$ cat src/rtl/reg_file_sb.sv
// ---------------------------------------------------------------------------
// reg_file_sb
//
// Purpose:
//   Register file with two write ports and a busy scoreboard for loads. It
//   sits between decode and writeback. Decode reads two operands (A and B)
//   and a branch-offset register. Writeback drives an ALU port (port 0) and a
//   load-return port (port 1). The scoreboard holds one busy bit per
//   register, for loads that have issued but not yet returned. It drives
//   Stall to freeze the front end when a RAW or WAW hazard hits one of
//   those registers.
//
// Parameters:
//   W        data width in bits
//   D        address width; the file holds 2**D registers
//   BYPASS   1: write data this cycle is forwarded to the read ports
//            0: reads see only the stored value
//   ZERO_R0  1: R0 always reads 0, ignores writes and is never busy
//
// Ports:
//   Clk        clock; all state updates on the rising edge
//   Reset      synchronous, active-high; clears registers and busy bits
//   RaddrA     read pointer A
//   RaddrB     read pointer B
//   WriteEn    port 0 (ALU) write enable
//   Waddr      port 0 write pointer; also selects DataOutBr
//   DataIn     port 0 write data
//   LdWriteEn  port 1 (load return) write enable
//   LdWaddr    port 1 write pointer
//   LdDataIn   port 1 write data
//   SetBusy    a load has issued; mark BusyAddr as outstanding
//   BusyAddr   destination register of the issued load
//   DataOutA   value of register RaddrA
//   DataOutB   value of register RaddrB
//   DataOutBr  value of register Waddr (branch offset)
//   BusyA      busy bit of RaddrA
//   BusyB      busy bit of RaddrB
//   Stall      hazard against an outstanding load; freezes the front end
// ---------------------------------------------------------------------------
module reg_file_sb #(
    parameter int W       = 8,
    parameter int D       = 2,
    parameter int BYPASS  = 1,
    parameter int ZERO_R0 = 0
) (
    input  logic         Clk,
    input  logic         Reset,
    input  logic [D-1:0] RaddrA,
    input  logic [D-1:0] RaddrB,
    input  logic         WriteEn,
    input  logic [D-1:0] Waddr,
    input  logic [W-1:0] DataIn,
    input  logic         LdWriteEn,
    input  logic [D-1:0] LdWaddr,
    input  logic [W-1:0] LdDataIn,
    input  logic         SetBusy,
    input  logic [D-1:0] BusyAddr,
    output logic [W-1:0] DataOutA,
    output logic [W-1:0] DataOutB,
    output logic [W-1:0] DataOutBr,
    output logic         BusyA,
    output logic         BusyB,
    output logic         Stall
);

    localparam int N = 1 << D;

    // Storage and scoreboard state
    logic [W-1:0] regs_q [N];
    logic [W-1:0] regs_d [N];
    logic [N-1:0] busy_q;
    logic [N-1:0] busy_d;

    // Qualified write/busy strobes after stall and R0 filtering
    logic         aluWe;
    logic         ldWe;
    logic         setBusyEff;

    // True when a pointer names the hardwired-zero register
    function automatic logic isZeroReg(input logic [D-1:0] addr);
        return (ZERO_R0 != 0) && (addr == '0);
    endfunction

    // Busy seen by a read port. With bypass, a load returning to that
    // register this cycle already supplies the data, so the read port must
    // not report it as busy.
    function automatic logic readBusy(input logic [D-1:0] addr);
        logic b;
        b = busy_q[addr];
        if ((BYPASS != 0) && LdWriteEn && (LdWaddr == addr)) begin
            b = 1'b0;
        end
        return b;
    endfunction

    // Hazard detection: RAW on either operand, WAW from an ALU write, or a
    // second load issued to a register that is already outstanding.
    always_comb begin
        BusyA = readBusy(RaddrA);
        BusyB = readBusy(RaddrB);
        Stall = BusyA | BusyB
              | (WriteEn & busy_q[Waddr])
              | (SetBusy & busy_q[BusyAddr]);
    end

    // The front end is frozen on Stall, so its ALU write and load issue are
    // dropped. Load returns come from the memory side and always proceed.
    // Writes to a hardwired R0 are discarded here so nothing downstream
    // needs a separate check.
    always_comb begin
        aluWe      = WriteEn & ~Stall & ~isZeroReg(Waddr);
        ldWe       = LdWriteEn & ~isZeroReg(LdWaddr);
        setBusyEff = SetBusy & ~Stall & ~isZeroReg(BusyAddr);
    end

    // Read mux. Port 0 is the younger instruction, so its forwarded data
    // takes priority over a load return to the same register. Reset
    // discards writes, so forwarding is also disabled during reset.
    function automatic logic [W-1:0] readPort(input logic [D-1:0] addr);
        logic [W-1:0] v;
        v = regs_q[addr];
        if ((BYPASS != 0) && !Reset) begin
            if (ldWe && (LdWaddr == addr)) begin
                v = LdDataIn;
            end
            if (aluWe && (Waddr == addr)) begin
                v = DataIn;
            end
        end
        if (isZeroReg(addr)) begin
            v = '0;
        end
        return v;
    endfunction

    // All three read ports use the same forwarding rules
    always_comb begin
        DataOutA  = readPort(RaddrA);
        DataOutB  = readPort(RaddrB);
        DataOutBr = readPort(Waddr);
    end

    // Register next state. The load is applied first and the ALU write
    // second, so the ALU wins when both target the same register.
    always_comb begin
        regs_d = regs_q;
        if (ldWe) begin
            regs_d[LdWaddr] = LdDataIn;
        end
        if (aluWe) begin
            regs_d[Waddr] = DataIn;
        end
    end

    // Scoreboard next state. A load return clears its bit. A newly issued
    // load is applied afterwards, so on a same-cycle conflict the set wins.
    // ALU writes never change the busy bits.
    always_comb begin
        busy_d = busy_q;
        if (LdWriteEn) begin
            busy_d[LdWaddr] = 1'b0;
        end
        if (setBusyEff) begin
            busy_d[BusyAddr] = 1'b1;
        end
        if (ZERO_R0 != 0) begin
            busy_d[0] = 1'b0;
        end
    end

    // State registers. Reset drops outstanding loads. A load that returns
    // after a reset then writes normally and clears a bit that is already
    // clear.
    always_ff @(posedge Clk) begin
        if (Reset) begin
            for (int i = 0; i < N; i++) begin
                regs_q[i] <= '0;
            end
            busy_q <= '0;
        end else begin
            for (int i = 0; i < N; i++) begin
                regs_q[i] <= regs_d[i];
            end
            busy_q <= busy_d;
        end
    end

endmodule
$ cat config.mk
export PLATFORM = ihp-sg13g2
export DESIGN_NAME = reg_file_sb
export DESIGN_NICKNAME = d
export VERILOG_FILES = /design/src/rtl/reg_file_sb.sv
export SDC_FILE = /design/constraint.sdc
export NUM_CORES = 1
export LEC_CHECK = 0
export BUFFER_PORTS_ARGS = -buffer_cell sg13g2_buf_4
export CORE_UTILIZATION = 40
export DETAILED_ROUTE_END_ITERATION = 10
export SLEW_MARGIN = 15
export SYNTH_ARGS = -nofsm -noshare
export SYNTH_HDL_FRONTEND = slang
export SYNTH_SLANG_ARGS = --single-unit
$ cat constraint.sdc
create_clock -name Clk -period 3.9 [get_ports Clk]
set_clock_uncertainty 0.2 [all_clocks]
set_input_delay 0.39 -clock Clk [delete_from_list [all_inputs] [get_ports Clk]]
set_output_delay 0.39 -clock Clk [all_outputs]
set_load 0.005 [all_outputs]
==> flow_summary_export.csv, run 1 <==
group,metric,value,unit
global_routing,grt_pass1_vias,3901,
cells_and_area,final_cell_mix,"nand2_1, buf_4, buf_1",
worst_setup_path,cp_slowest_cell,"a22oi_1",
worst_setup_path,r2r_setup_slack,1.58,ns
clock_tree,cts.clk_slew.worst_paths,0.04,ns
cells_and_area,seq_area,0.001764,sq mm
clock_tree,cts-root-buf,"buf_4",
cells_and_area,multiInputGateArea,0.004707,sq mm
cells_and_area,layout-drive-gt1-share,10.95,%
clock_tree,hold_buffers,0,
cells_and_area,layout_commonest_cell,"nand2_1",
routing,routed-wl-metal4,578,um
synth,yosys_warnings,1,
routing,drt-pass1-iter-count,4,
synth,syn-mean-instance-area,14.33,sq um
clock_tree,cts_resized,0,
floorplanning,ioPinCount,58,
pwr,power_density,125.9,mW/mm^2
global_routing,grt_pass1_wl,24.58,mm
clock_tree,cts_tree,"built",
routing,wl_metal3,7.184,mm
global_routing,grt_use_total,7.380,%
worst_setup_path,r2r-start,"busy_q[3]",
worst_setup_path,timing.rr.end,"regs_q[15]",
sta,fmaxAchievable,385.8,MHz
sta,tightest_slew,0.5368,ns
flow_run,maxCapViolCount,0,
worst_setup_path,crit_chain,"buf_4 > xnor2_1 > nand3_1 > a22oi_1 > buf_1 > buf_1 > buf_1 > a21o_1 > nand4_1 > buf_4",
worst_setup_path,crit_path_max_incr_delay,0.28,ns
global_routing,antenna_found_initial,0,
sta,hold_violations,0,
synth,syn_area,0.007252,sq mm
sta,fanout_violations,0,
floorplanning,tap_cells,0,
clock_tree,htreeDepth,3,
routing,wl_per_cell,25.43,um
worst_setup_path,cp-end-kind,"output port",
worst_setup_path,crit_required,3.31,ns
synth,synth_cells,506,
routing,route.detailed.drc,0,
worst_setup_path,cpMostUsedCell,"buf_1",
synth,synth_seq_cells,36,
min_path,hold_start,"Reset",
min_path,hold_path_depth,2,
placed_design,dp_hpwl,13.23,mm
routing,wl_metal2,7.800,mm
worst_setup_path,r2r_cells,10,
clock_tree,numClockSinks,36,
pwr,ir_drop,1875,uV
worst_setup_path,path_class,"in -> out",
placed_design,place_ws,1.303,ns
floorplanning,die_area,0.02878,sq mm
floorplanning,coreArea,0.01772,sq mm
routing,drt-initial-drc-count,253,
routing,viasPerCell,6.342,
clock_tree,numCtsBuffers,9,
pwr,leakagePower,0.6226,uW
cells_and_area,syn_to_final_growth,13.99,%
sta,period_share,66.46,%
cells_and_area,final_nets,641,
min_path,hold_path.class,"in -> reg",
sta,final_max_slew_viol_count,0,
sta,setup_viol,0,
floorplanning,start_util,40.93,%
placed_design,numPortBuffers,57,
clock_tree,cts_buffer_depth,2,
global_routing,gr-total-overflow,0,
clock_tree,clock_latency,0.23,ns
placed_design,place_area,0.008114,sq mm
synth,synth-main-ff-cell,"dfrbpq_1",
sta,tns,0,ns
worst_setup_path,cp_max_fo,8,
floorplanning,die_y,169.7,um
routing,wl,15.56,mm
cells_and_area,diodes,0,
sta,slew_headroom,78.59,%
worst_setup_path,worstPathArrival,2.00,ns
placed_design,gp_congestion,0.4683,
routing,ant_nets,0,
worst_setup_path,startpoint_type,"input port",
floorplanning,fp.dieW,169.7,um
status,status,"complete, no violations",
synth,synth_cell_types,28,
cells_and_area,final_area,0.008266,sq mm
synth,ys_seq_area_share,24.32,%
min_path,whs_endpoint,"regs_q[16]",
sta,min_period,2.592,ns
sta,rsz0062_at_grt,"no",
cells_and_area,fillers,1101,
cells_and_area,postLayoutCoreUtil,46.66,%
routing,vias,3881,
sta,setup_ws,1.308,ns
clock_tree,cts_setup_buffers,0,
global_routing,grt_max_degree,9,
floorplanning,num_rows,35,
final cells by class:
class                   count  share of cell area, %
flip-flops and latches     36                  21.33
repair buffers            120                  15.54
tie cells                  36                  3.161
clock inverters             4                 0.2634
inverters                  18                  1.185
clock buffers               9                  1.580
multi-input cells         389                  56.94
cell families after synthesis:
group	Yosys count	synth area share (%)
other	1	0.1001
muxes	45	18.69
and+or+nand+nor	247	31.08
buffers and inverters	80	10.68
AOI/OAI and AO/OA	87	13.13
DFF	36	24.32
xor gates and xnor gates	10	2.002
through the flow:
stage	total power (uW)	cells	hold slack (ns)
finish	1040	612	0.1019
detailed placement	867.4	599	0.1389
CTS	1044	612	0.09489
floorplan	767.7	541	0.1022
global route	1092	612	0.08485
global placement	858.9	599	0.1328
power by group:
group	switching [uW]	total (uW)	internal (uW)
logic	151	313	162
clock network	91.0	179	87.6
registers	17.8	549	531
worst max-delay path by stage:
stage	startpoint	cells past startpoint	slack, ns	to
after floorplan	RaddrA[1]	7	1.98	DataOutB[3]
after global placement	LdWaddr[0]	12	1.41	regs_q[15]
after detailed placement	LdWaddr[0]	12	1.30	regs_q[15]
after CTS	LdWaddr[0]	10	1.32	DataOutA[7]
after global routing	LdWaddr[0]	10	1.20	DataOutA[7]
final	LdWaddr[0]	10	1.31	DataOutA[7]
worst max-delay path: cells and delay by family:
family                    cells  cell delay [ns]
and+or+nand+nor               2             0.29
xor gates and xnor gates      1             0.11
AOI/OAI and AO/OA             2             0.42
buffers and inverters         5             0.78
synth_stat cells, types with 16 or more instances:
| cell | number | share of area, % |
|---|---|---|
| a21o_1 | 24 | 4.2 |
| a21oi_1 | 36 | 4.5 |
| a22oi_1 | 18 | 2.7 |
| and3_1 | 28 | 4.9 |
| buf_1 | 20 | 2.0 |
| buf_2 | 26 | 3.3 |
| dfrbpq_1 | 36 | 24 |
| inv_1 | 18 | 1.4 |
| mux2_1 | 18 | 4.5 |
| mux4_1 | 27 | 14 |
| nand2_1 | 77 | 7.7 |
| nand3_1 | 36 | 4.5 |
| nand3b_1 | 16 | 2.8 |
| nor2_1 | 35 | 3.5 |
| nor3_1 | 24 | 3.0 |
state kept, by name, indices dropped and copies added (netlist names):
signal,cells
busy_q,4
regs_q,32
metal layers:
metal	track usage [%]	share of wire, %	vias to the layer above
Metal4	0	3.7	0
Metal5	0	0	-
Metal1	-	-	2046
Metal2	18.47	50	1730
Metal3	11.77	46	105
Note: power is estimated with default switching activity, not from simulation.
==> inputs of run 2 (changes only) <==
--- a/config.mk
+++ b/config.mk
@@ -5,6 +5,7 @@
 export SDC_FILE = /design/constraint.sdc
 export NUM_CORES = 1
 export LEC_CHECK = 0
+export ABC_AREA = 1
 export BUFFER_PORTS_ARGS = -buffer_cell sg13g2_buf_4
 export CORE_UTILIZATION = 40
 export DETAILED_ROUTE_END_ITERATION = 10
==> constraint.sdc (replaced) <==
create_clock -name Clk -period 2.2 [get_ports Clk]
set_clock_uncertainty 0.2 [all_clocks]
set_input_delay 0.22 -clock Clk [delete_from_list [all_inputs] [get_ports Clk]]
set_output_delay 0.22 -clock Clk [all_outputs]
set_load 0.005 [all_outputs]
==> run 2 against run 1 <==
Effect of this change:
- flip-flop and latch count did not move
- die area rose by 0.41%
- wire length rose by 28%
- count of clock-buffer cells in the layout did not move
- via count rose by 30%
- clock power rose by 81%
- global-route usage rose by 2.0 points
- setup slack got worse by 1.1 ns
- sequential power rose by 76%
- critical path type is now reg -> out
- largest power group unchanged
==> flow_summary_export.csv, run 2 <==
group,metric,value,unit
status,status,"complete, no violations",
sta,rsz0062_at_grt,"no",
sta,final_max_slew_viol_count,0,
clock_tree,clock_latency,0.23,ns
clock_tree,cts.clk_slew.worst_paths,0.04,ns
synth,syn_area,0.007290,sq mm
worst_setup_path,cp-end-kind,"output port",
pwr,leakagePower,0.6040,uW
clock_tree,htreeDepth,3,
clock_tree,numCtsBuffers,9,
worst_setup_path,cp_slowest_cell,"dfrbpq_1",
cells_and_area,reg.largest.list,"regs_q: 32 flops, busy_q: 4 flops",
global_routing,grt_pass1_vias,4766,
global_routing,grt_max_degree,9,
pwr,p_sw,519.9,uW
synth,synth.most_common_cell,"nand2_1",
min_path,hold_start,"BusyAddr[1]",
synth,ys_seq_area_share,24.19,%
routing,ant_nets,0,
global_routing,grt_pass1_wl,31.08,mm
routing,drt-pass1-iter-count,4,
synth,synth-main-ff-cell,"dfrbpq_1",
routing,drt-initial-drc-count,314,
global_routing,grt_use_total,9.416,%
floorplanning,coreArea,0.01778,sq mm
worst_setup_path,path_class,"reg -> out",
worst_setup_path,cp_max_fo,8,
cells_and_area,largest_reg_flops,32,
worst_setup_path,startpoint_type,"flop",
placed_design,place_area,0.008324,sq mm
sta,period_share,91.94,%
synth,synth_cells,695,
flow_run,maxCapViolCount,0,
pwr,p_seq_share,52.5,%
worst_setup_path,worstPathArrival,1.60,ns
routing,route.detailed.drc,0,
min_path,hold_path_depth,4,
synth,synth_top_area_share,24.19,%
worst_setup_path,crit_required,1.78,ns
clock_tree,cts-root-buf,"buf_4",
worst_setup_path,crit_path_max_incr_delay,0.18,ns
worst_setup_path,path_buf_inv,4,
sta,fmaxAchievable,494.4,MHz
synth,synth_top_area_cell,"dfrbpq_1",
sta,setup_viol,0,
cells_and_area,layout_commonest_cell,"nand2_1",
sta,slew_headroom,85.61,%
pwr,p_int,1316,uW
floorplanning,die_area,0.02890,sq mm
clock_tree,cts_buffer_depth,2,
clock_tree,cts_tree,"built",
min_path,whs_endpoint,"busy_q[0]",
routing,wl,19.89,mm
pwr,combPwrFrac,29.8,%
synth,synth_cell_types,25,
cells_and_area,final_cell_mix,"nand2_1, nand3_1, a21oi_1",
routing,wl_metal3,9.168,mm
sta,tightest_slew,0.3609,ns
cells_and_area,top_register,"regs_q",
routing,vias,5051,
pwr,clkPwrFrac,17.6,%
pwr,power.total,1836,uW
synth,ys_top_cells_by_count,"nand2_1, nand3_1, a21oi_1",
worst_setup_path,crit_chain,"inv_1 > nand2_1 > nand3_1 > nand2_1 > nand2_2 > nand2_2 > nor2_2 > buf_4 > nand2_2 > buf_1 > o21ai_1 > nand3_1 > nand2_1 > buf_4",
cells_and_area,final_nets,842,
cells_and_area,layout-drive-gt1-share,10.46,%
worst_setup_path,timing.rr.end,"regs_q[19]",
worst_setup_path,cp_top_family,"simple AND/OR/NAND/NOR gates",
floorplanning,fp.dieW,170,um
sta,setup_ws,0.1773,ns
pwr,ir_drop,4847,uV
placed_design,dp_hpwl,16.39,mm
floorplanning,tap_cells,0,
synth,synthTopCellsByArea,"dfrbpq_1, nand2_1, nand3_1",
sta,fanout_violations,0,
routing,routed-wl-metal4,1.119,mm
sta,tns,0,ns
floorplanning,start_util,41.00,%
global_routing,antenna_found_initial,0,
min_path,hold_path.class,"in -> reg",
pwr,power_density,215.6,mW/mm^2
placed_design,place_ws,0.1463,ns
sta,min_period,2.023,ns
sta,hold_violations,0,
synth,synth_seq_cells,36,
routing,wl_per_cell,24.46,um
clock_tree,numClockSinks,36,
routing,wl_metal2,9.584,mm
routing,routed.top_layer,"Metal5",
floorplanning,die_y,170,um
floorplanning,ioPinCount,58,
pwr,p_sw_share,28.31,%
synth,yosys_warnings,1,
cells_and_area,postLayoutCoreUtil,47.91,%
placed_design,numPortBuffers,57,
cells_and_area,diodes,0,
synth,syn-mean-instance-area,10.49,sq um
floorplanning,num_rows,35,
placed_design,gp_congestion,0.4977,
clock_tree,hold_buffers,0,
worst_setup_path,r2r_setup_slack,0.27,ns
routing,viasPerCell,6.213,
cells_and_area,syn_to_final_growth,16.85,%
worst_setup_path,r2r_cells,14,
worst_setup_path,r2r-start,"busy_q[0]",
global_routing,gr-total-overflow,0,
cells_and_area,final_area,0.008519,sq mm
==> run 2: layout make-up <==
type | count | area [sq um]
inverter | 61 | 355.6
timing repair buffer | 128 | 1381
tie | 36 | 261.3
fill | 1161 | 9263
clock buffer | 9 | 130.6
sequential | 36 | 1764
multi-input combinational | 539 | 4605
clock inverter | 4 | 21.77
==> run 2: tightest hold or removal path, cell delays in order <==
cell and delay [ns]:
buf_4 0.07, inv_1 0.04, nand3_1 0.05, a21oi_1 0.06
==> run 2: worst max path at each step <==
stage / endpoint / cells after the start / slack, ns / from
after floorplan: DataOutBr[3] / 15 / 0.57 / RaddrB[0]
after global placement: regs_q[19] / 14 / 0.25 / LdWaddr[0]
after detailed placement: regs_q[19] / 14 / 0.15 / LdWaddr[0]
after CTS: DataOutA[3] / 15 / 0.09 / busy_q[0]
after global routing: DataOutA[3] / 15 / 0.009 / busy_q[0]
final: DataOutBr[1] / 14 / 0.18 / busy_q[0]
==> run 2: what timing repair did <==
| action | 4_1_cts | 5_1_grt |
|---|---|---|
| setup endpoints to repair | 0 | 10 |
| setup buffers | 0 | 2 |
| resized for setup | 0 | 3 |
==> run 2: power groups by stage <==
| stage | Clock (uW) | Combinational, uW | Sequential (uW) |
|---|---|---|---|
| after floorplan | 0 | 334 | 961 |
| after global placement | 0 | 525 | 974 |
| after detailed placement | 0 | 535 | 975 |
| after CTS | 327 | 538 | 964 |
| after global routing | 356 | 608 | 967 |
| final | 324 | 547 | 965 |
==> run 2: per-layer routing <==
| metal | vias to the layer above | global-route usage [%] |
|---|---|---|
| Metal2 | 2290 | 22.86 |
| Metal5 | - | 0 |
| Metal4 | 6 | 0.2373 |
| Metal1 | 2524 | - |
| Metal3 | 231 | 15.37 |
==> run 2: logic make-up after synthesis <==
family	Yosys count	share of synthesized area [%]
xor gates and xnor gates	7	1.394
DFF	36	24.19
buffers and inverters	119	12.54
AOI/OAI and AO/OA	134	17.12
other	1	0.09956
and+or+nand+nor	398	44.65
==> run 2: stage by stage <==
stage / std cells / hold slack (ns)
after floorplan: 730 / 0.08335
after global placement: 798 / 0.09535
after detailed placement: 798 / 0.09964
after CTS: 811 / 0.03197
after global routing: 813 / 0.02789
final: 813 / 0.03964
==> inputs of run 3 (changes only) <==
--- a/config.mk
+++ b/config.mk
@@ -7,8 +7,9 @@
 export LEC_CHECK = 0
 export ABC_AREA = 1
 export BUFFER_PORTS_ARGS = -buffer_cell sg13g2_buf_4
-export CORE_UTILIZATION = 40
+export CORE_UTILIZATION = 55
 export DETAILED_ROUTE_END_ITERATION = 10
+export PLACE_DENSITY = 0.79
 export SLEW_MARGIN = 15
 export SYNTH_ARGS = -nofsm -noshare
 export SYNTH_HDL_FRONTEND = slang
==> run 3 against run 2 <==
Effect of this change:
- utilization grew 18 points
- critical path depth unchanged
- sequential power hardly changed
- total power shrank 0.42%
- setup slack worse by 0.0093 ns
- flip-flop and latch count stayed put
- count of clock-buffer cells in the layout did not move
- critical path type unchanged
- clock power decreased by 2%
==> flow_summary_export.csv, run 3 (same netlist as run 2, synthesis figures left out) <==
group,metric,value,unit
clock_tree,hold_buffers,0,
clock_tree,numCtsBuffers,9,
worst_setup_path,cp_max_fo,8,
min_path,hold_path.class,"in -> reg",
routing,drt-pass1-iter-count,5,
floorplanning,start_util,56.04,%
routing,drt-initial-drc-count,535,
placed_design,place_ws,0.2399,ns
worst_setup_path,startpoint_type,"flop",
sta,slew_headroom,84.31,%
cells_and_area,diodes,0,
global_routing,antenna_found_initial,0,
routing,wl_metal3,8.919,mm
worst_setup_path,crit_required,1.78,ns
sta,tightest_slew,0.3934,ns
routing,wl_per_cell,24.07,um
global_routing,grt_use_total,12.05,%
worst_setup_path,cp-end-kind,"output port",
sta,rsz0062_at_grt,"no",
sta,setup_viol,0,
clock_tree,numClockSinks,36,
clock_tree,cts.clk_slew.worst_paths,0.04,ns
worst_setup_path,r2r_cells,13,
routing,wl_metal2,8.828,mm
sta,period_share,92.36,%
routing,route.detailed.drc,0,
sta,tns,0,ns
sta,setup_ws,0.1680,ns
cells_and_area,reg.largest.list,"regs_q: 32 flops, busy_q: 4 flops",
placed_design,numPortBuffers,57,
floorplanning,ioPinCount,58,
routing,viasPerCell,6.346,
global_routing,grt_pass1_wl,30.96,mm
pwr,leakagePower,0.3152,uW
global_routing,gr-total-overflow,0,
clock_tree,clock_latency,0.22,ns
pwr,power_density,214.9,mW/mm^2
worst_setup_path,r2r_setup_slack,0.31,ns
pwr,clkPwrFrac,17.3,%
sta,min_period,2.032,ns
pwr,ir_drop,8966,uV
cells_and_area,final_nets,843,
floorplanning,fp.dieW,150.1,um
pwr,p_int,1315,uW
pwr,p_seq_share,52.7,%
sta,fmaxAchievable,492.1,MHz
clock_tree,cts-root-buf,"buf_4",
worst_setup_path,timing.rr.end,"regs_q[26]",
worst_setup_path,crit_path_max_incr_delay,0.18,ns
floorplanning,tap_cells,0,
worst_setup_path,crit_chain,"inv_1 > nor2_1 > nor2_1 > nand2_1 > nand2_1 > nand2_1 > nor2_2 > buf_4 > nand2_2 > buf_2 > o21ai_1 > nand3_1 > nand2_1 > buf_4",
clock_tree,cts_buffer_depth,2,
pwr,p_sw_share,28.05,%
status,status,"complete, no violations",
routing,wl,19.59,mm
min_path,hold_path_depth,4,
cells_and_area,syn_to_final_growth,16.72,%
routing,ant_nets,0,
worst_setup_path,r2r-start,"busy_q[3]",
worst_setup_path,cp_slowest_cell,"dfrbpq_1",
placed_design,gp_congestion,0.5103,
cells_and_area,seq_area,0.001764,sq mm
min_path,whs_endpoint,"busy_q[0]",
worst_setup_path,path_class,"reg -> out",
cells_and_area,layout_commonest_cell,"nand2_1",
cells_and_area,largest_reg_flops,32,
cells_and_area,fillers,746,
placed_design,dp_hpwl,16.44,mm
cells_and_area,top_register,"regs_q",
pwr,p_sw,513.1,uW
floorplanning,die_area,0.02254,sq mm
worst_setup_path,worstPathArrival,1.61,ns
sta,final_max_slew_viol_count,0,
global_routing,grt_max_degree,9,
clock_tree,htreeDepth,3,
routing,vias,5166,
cells_and_area,final_cell_mix,"nand2_1, nand3_1, a21oi_1",
floorplanning,die_y,150.1,um
clock_tree,cts_tree,"built",
worst_setup_path,cpMostUsedCell,"nand2_1",
floorplanning,num_rows,30,
cells_and_area,multiInputGateArea,0.004605,sq mm
sta,fanout_violations,0,
sta,hold_violations,0,
floorplanning,coreArea,0.01301,sq mm
flow_run,maxCapViolCount,0,
routing,routed-wl-metal4,1.795,mm
global_routing,grt_pass1_vias,4728,
min_path,hold_start,"BusyAddr[1]",
sta,hold_ws,0.05057,ns
pwr,combPwrFrac,30.0,%
cells_and_area,layout-drive-gt1-share,10.44,%
-- run 3: changes by cell type in the layout (fill, tap and decap cells not counted), sizes merged --
cell  previous run  this run
buf            137       138
-- run 3: through the flow --
stage / cell area (sq um) / instances / util [%] / power [uW]
2_1_floorplan: 7544 / 730 / - / 1296
3_3_place_gp: 8321 / 798 / 63.96 / 1492
3_5_place_dp: 8321 / 798 / 63.96 / 1508
4_1_cts: 8473 / 811 / 65.13 / 1821
5_1_grt: 8510 / 814 / 65.41 / 1928
6_report: 8510 / 814 / 65.41 / 1829
-- run 3: routing by layer --
| metal | vias to the layer above | part of all wire (%) | global-route usage (%) |
|---|---|---|---|
| Metal4 | 4 | 9.2 | 0.1637 |
| Metal3 | 322 | 46 | 19.52 |
| Metal5 | - | 0.26 | 0 |
| Metal2 | 2314 | 45 | 29.63 |
| Metal1 | 2526 | - | - |
-- run 3: worst max path at each step --
stage | start | end | slack, ns | depth (start not counted)
after floorplan | RaddrB[0] | DataOutBr[3] | 0.57 | 15
after global placement | RaddrA[0] | DataOutA[0] | 0.27 | 12
after detailed placement | RaddrA[0] | DataOutA[1] | 0.24 | 12
after CTS | busy_q[2] | DataOutA[1] | 0.10 | 15
after global routing | busy_q[3] | DataOutA[0] | 0.02 | 15
final | busy_q[3] | DataOutBr[3] | 0.17 | 14
-- run 3: worst max-delay path: cells and delay by family, from the launching register on --
kind | cells | cell delay, ns
AOI/OAI and AO/OA | 1 | 0.06
buffers and inverters | 4 | 0.46
DFF | 1 | 0.18
and+or+nand+nor | 9 | 0.68
-- run 3: what timing repair did --
action	CTS	global route
hold endpoints to repair	0	0
endpoints found under the setup margin	0	18
setup buffers	0	3
gates resized for setup	0	6
-- run 3: power by group through the flow --
stage,registers (uW),clock network [uW],logic [uW]
after global placement,971,0,521
after detailed placement,973,0,534
after CTS,962,321,537
after global routing,966,353,609
after floorplan,961,0,334
final,964,317,548
-- run 3: final cells by class --
| type | count | area share, % |
|---|---|---|
| Multi-Input combinational cell | 539 | 54.12 |
| Sequential cell | 36 | 20.72 |
| Timing Repair Buffer | 129 | 16.06 |
| Inverter | 61 | 4.243 |
| Tie cell | 36 | 3.070 |
| Clock buffer | 9 | 1.535 |
| Clock inverter | 4 | 0.2559 |
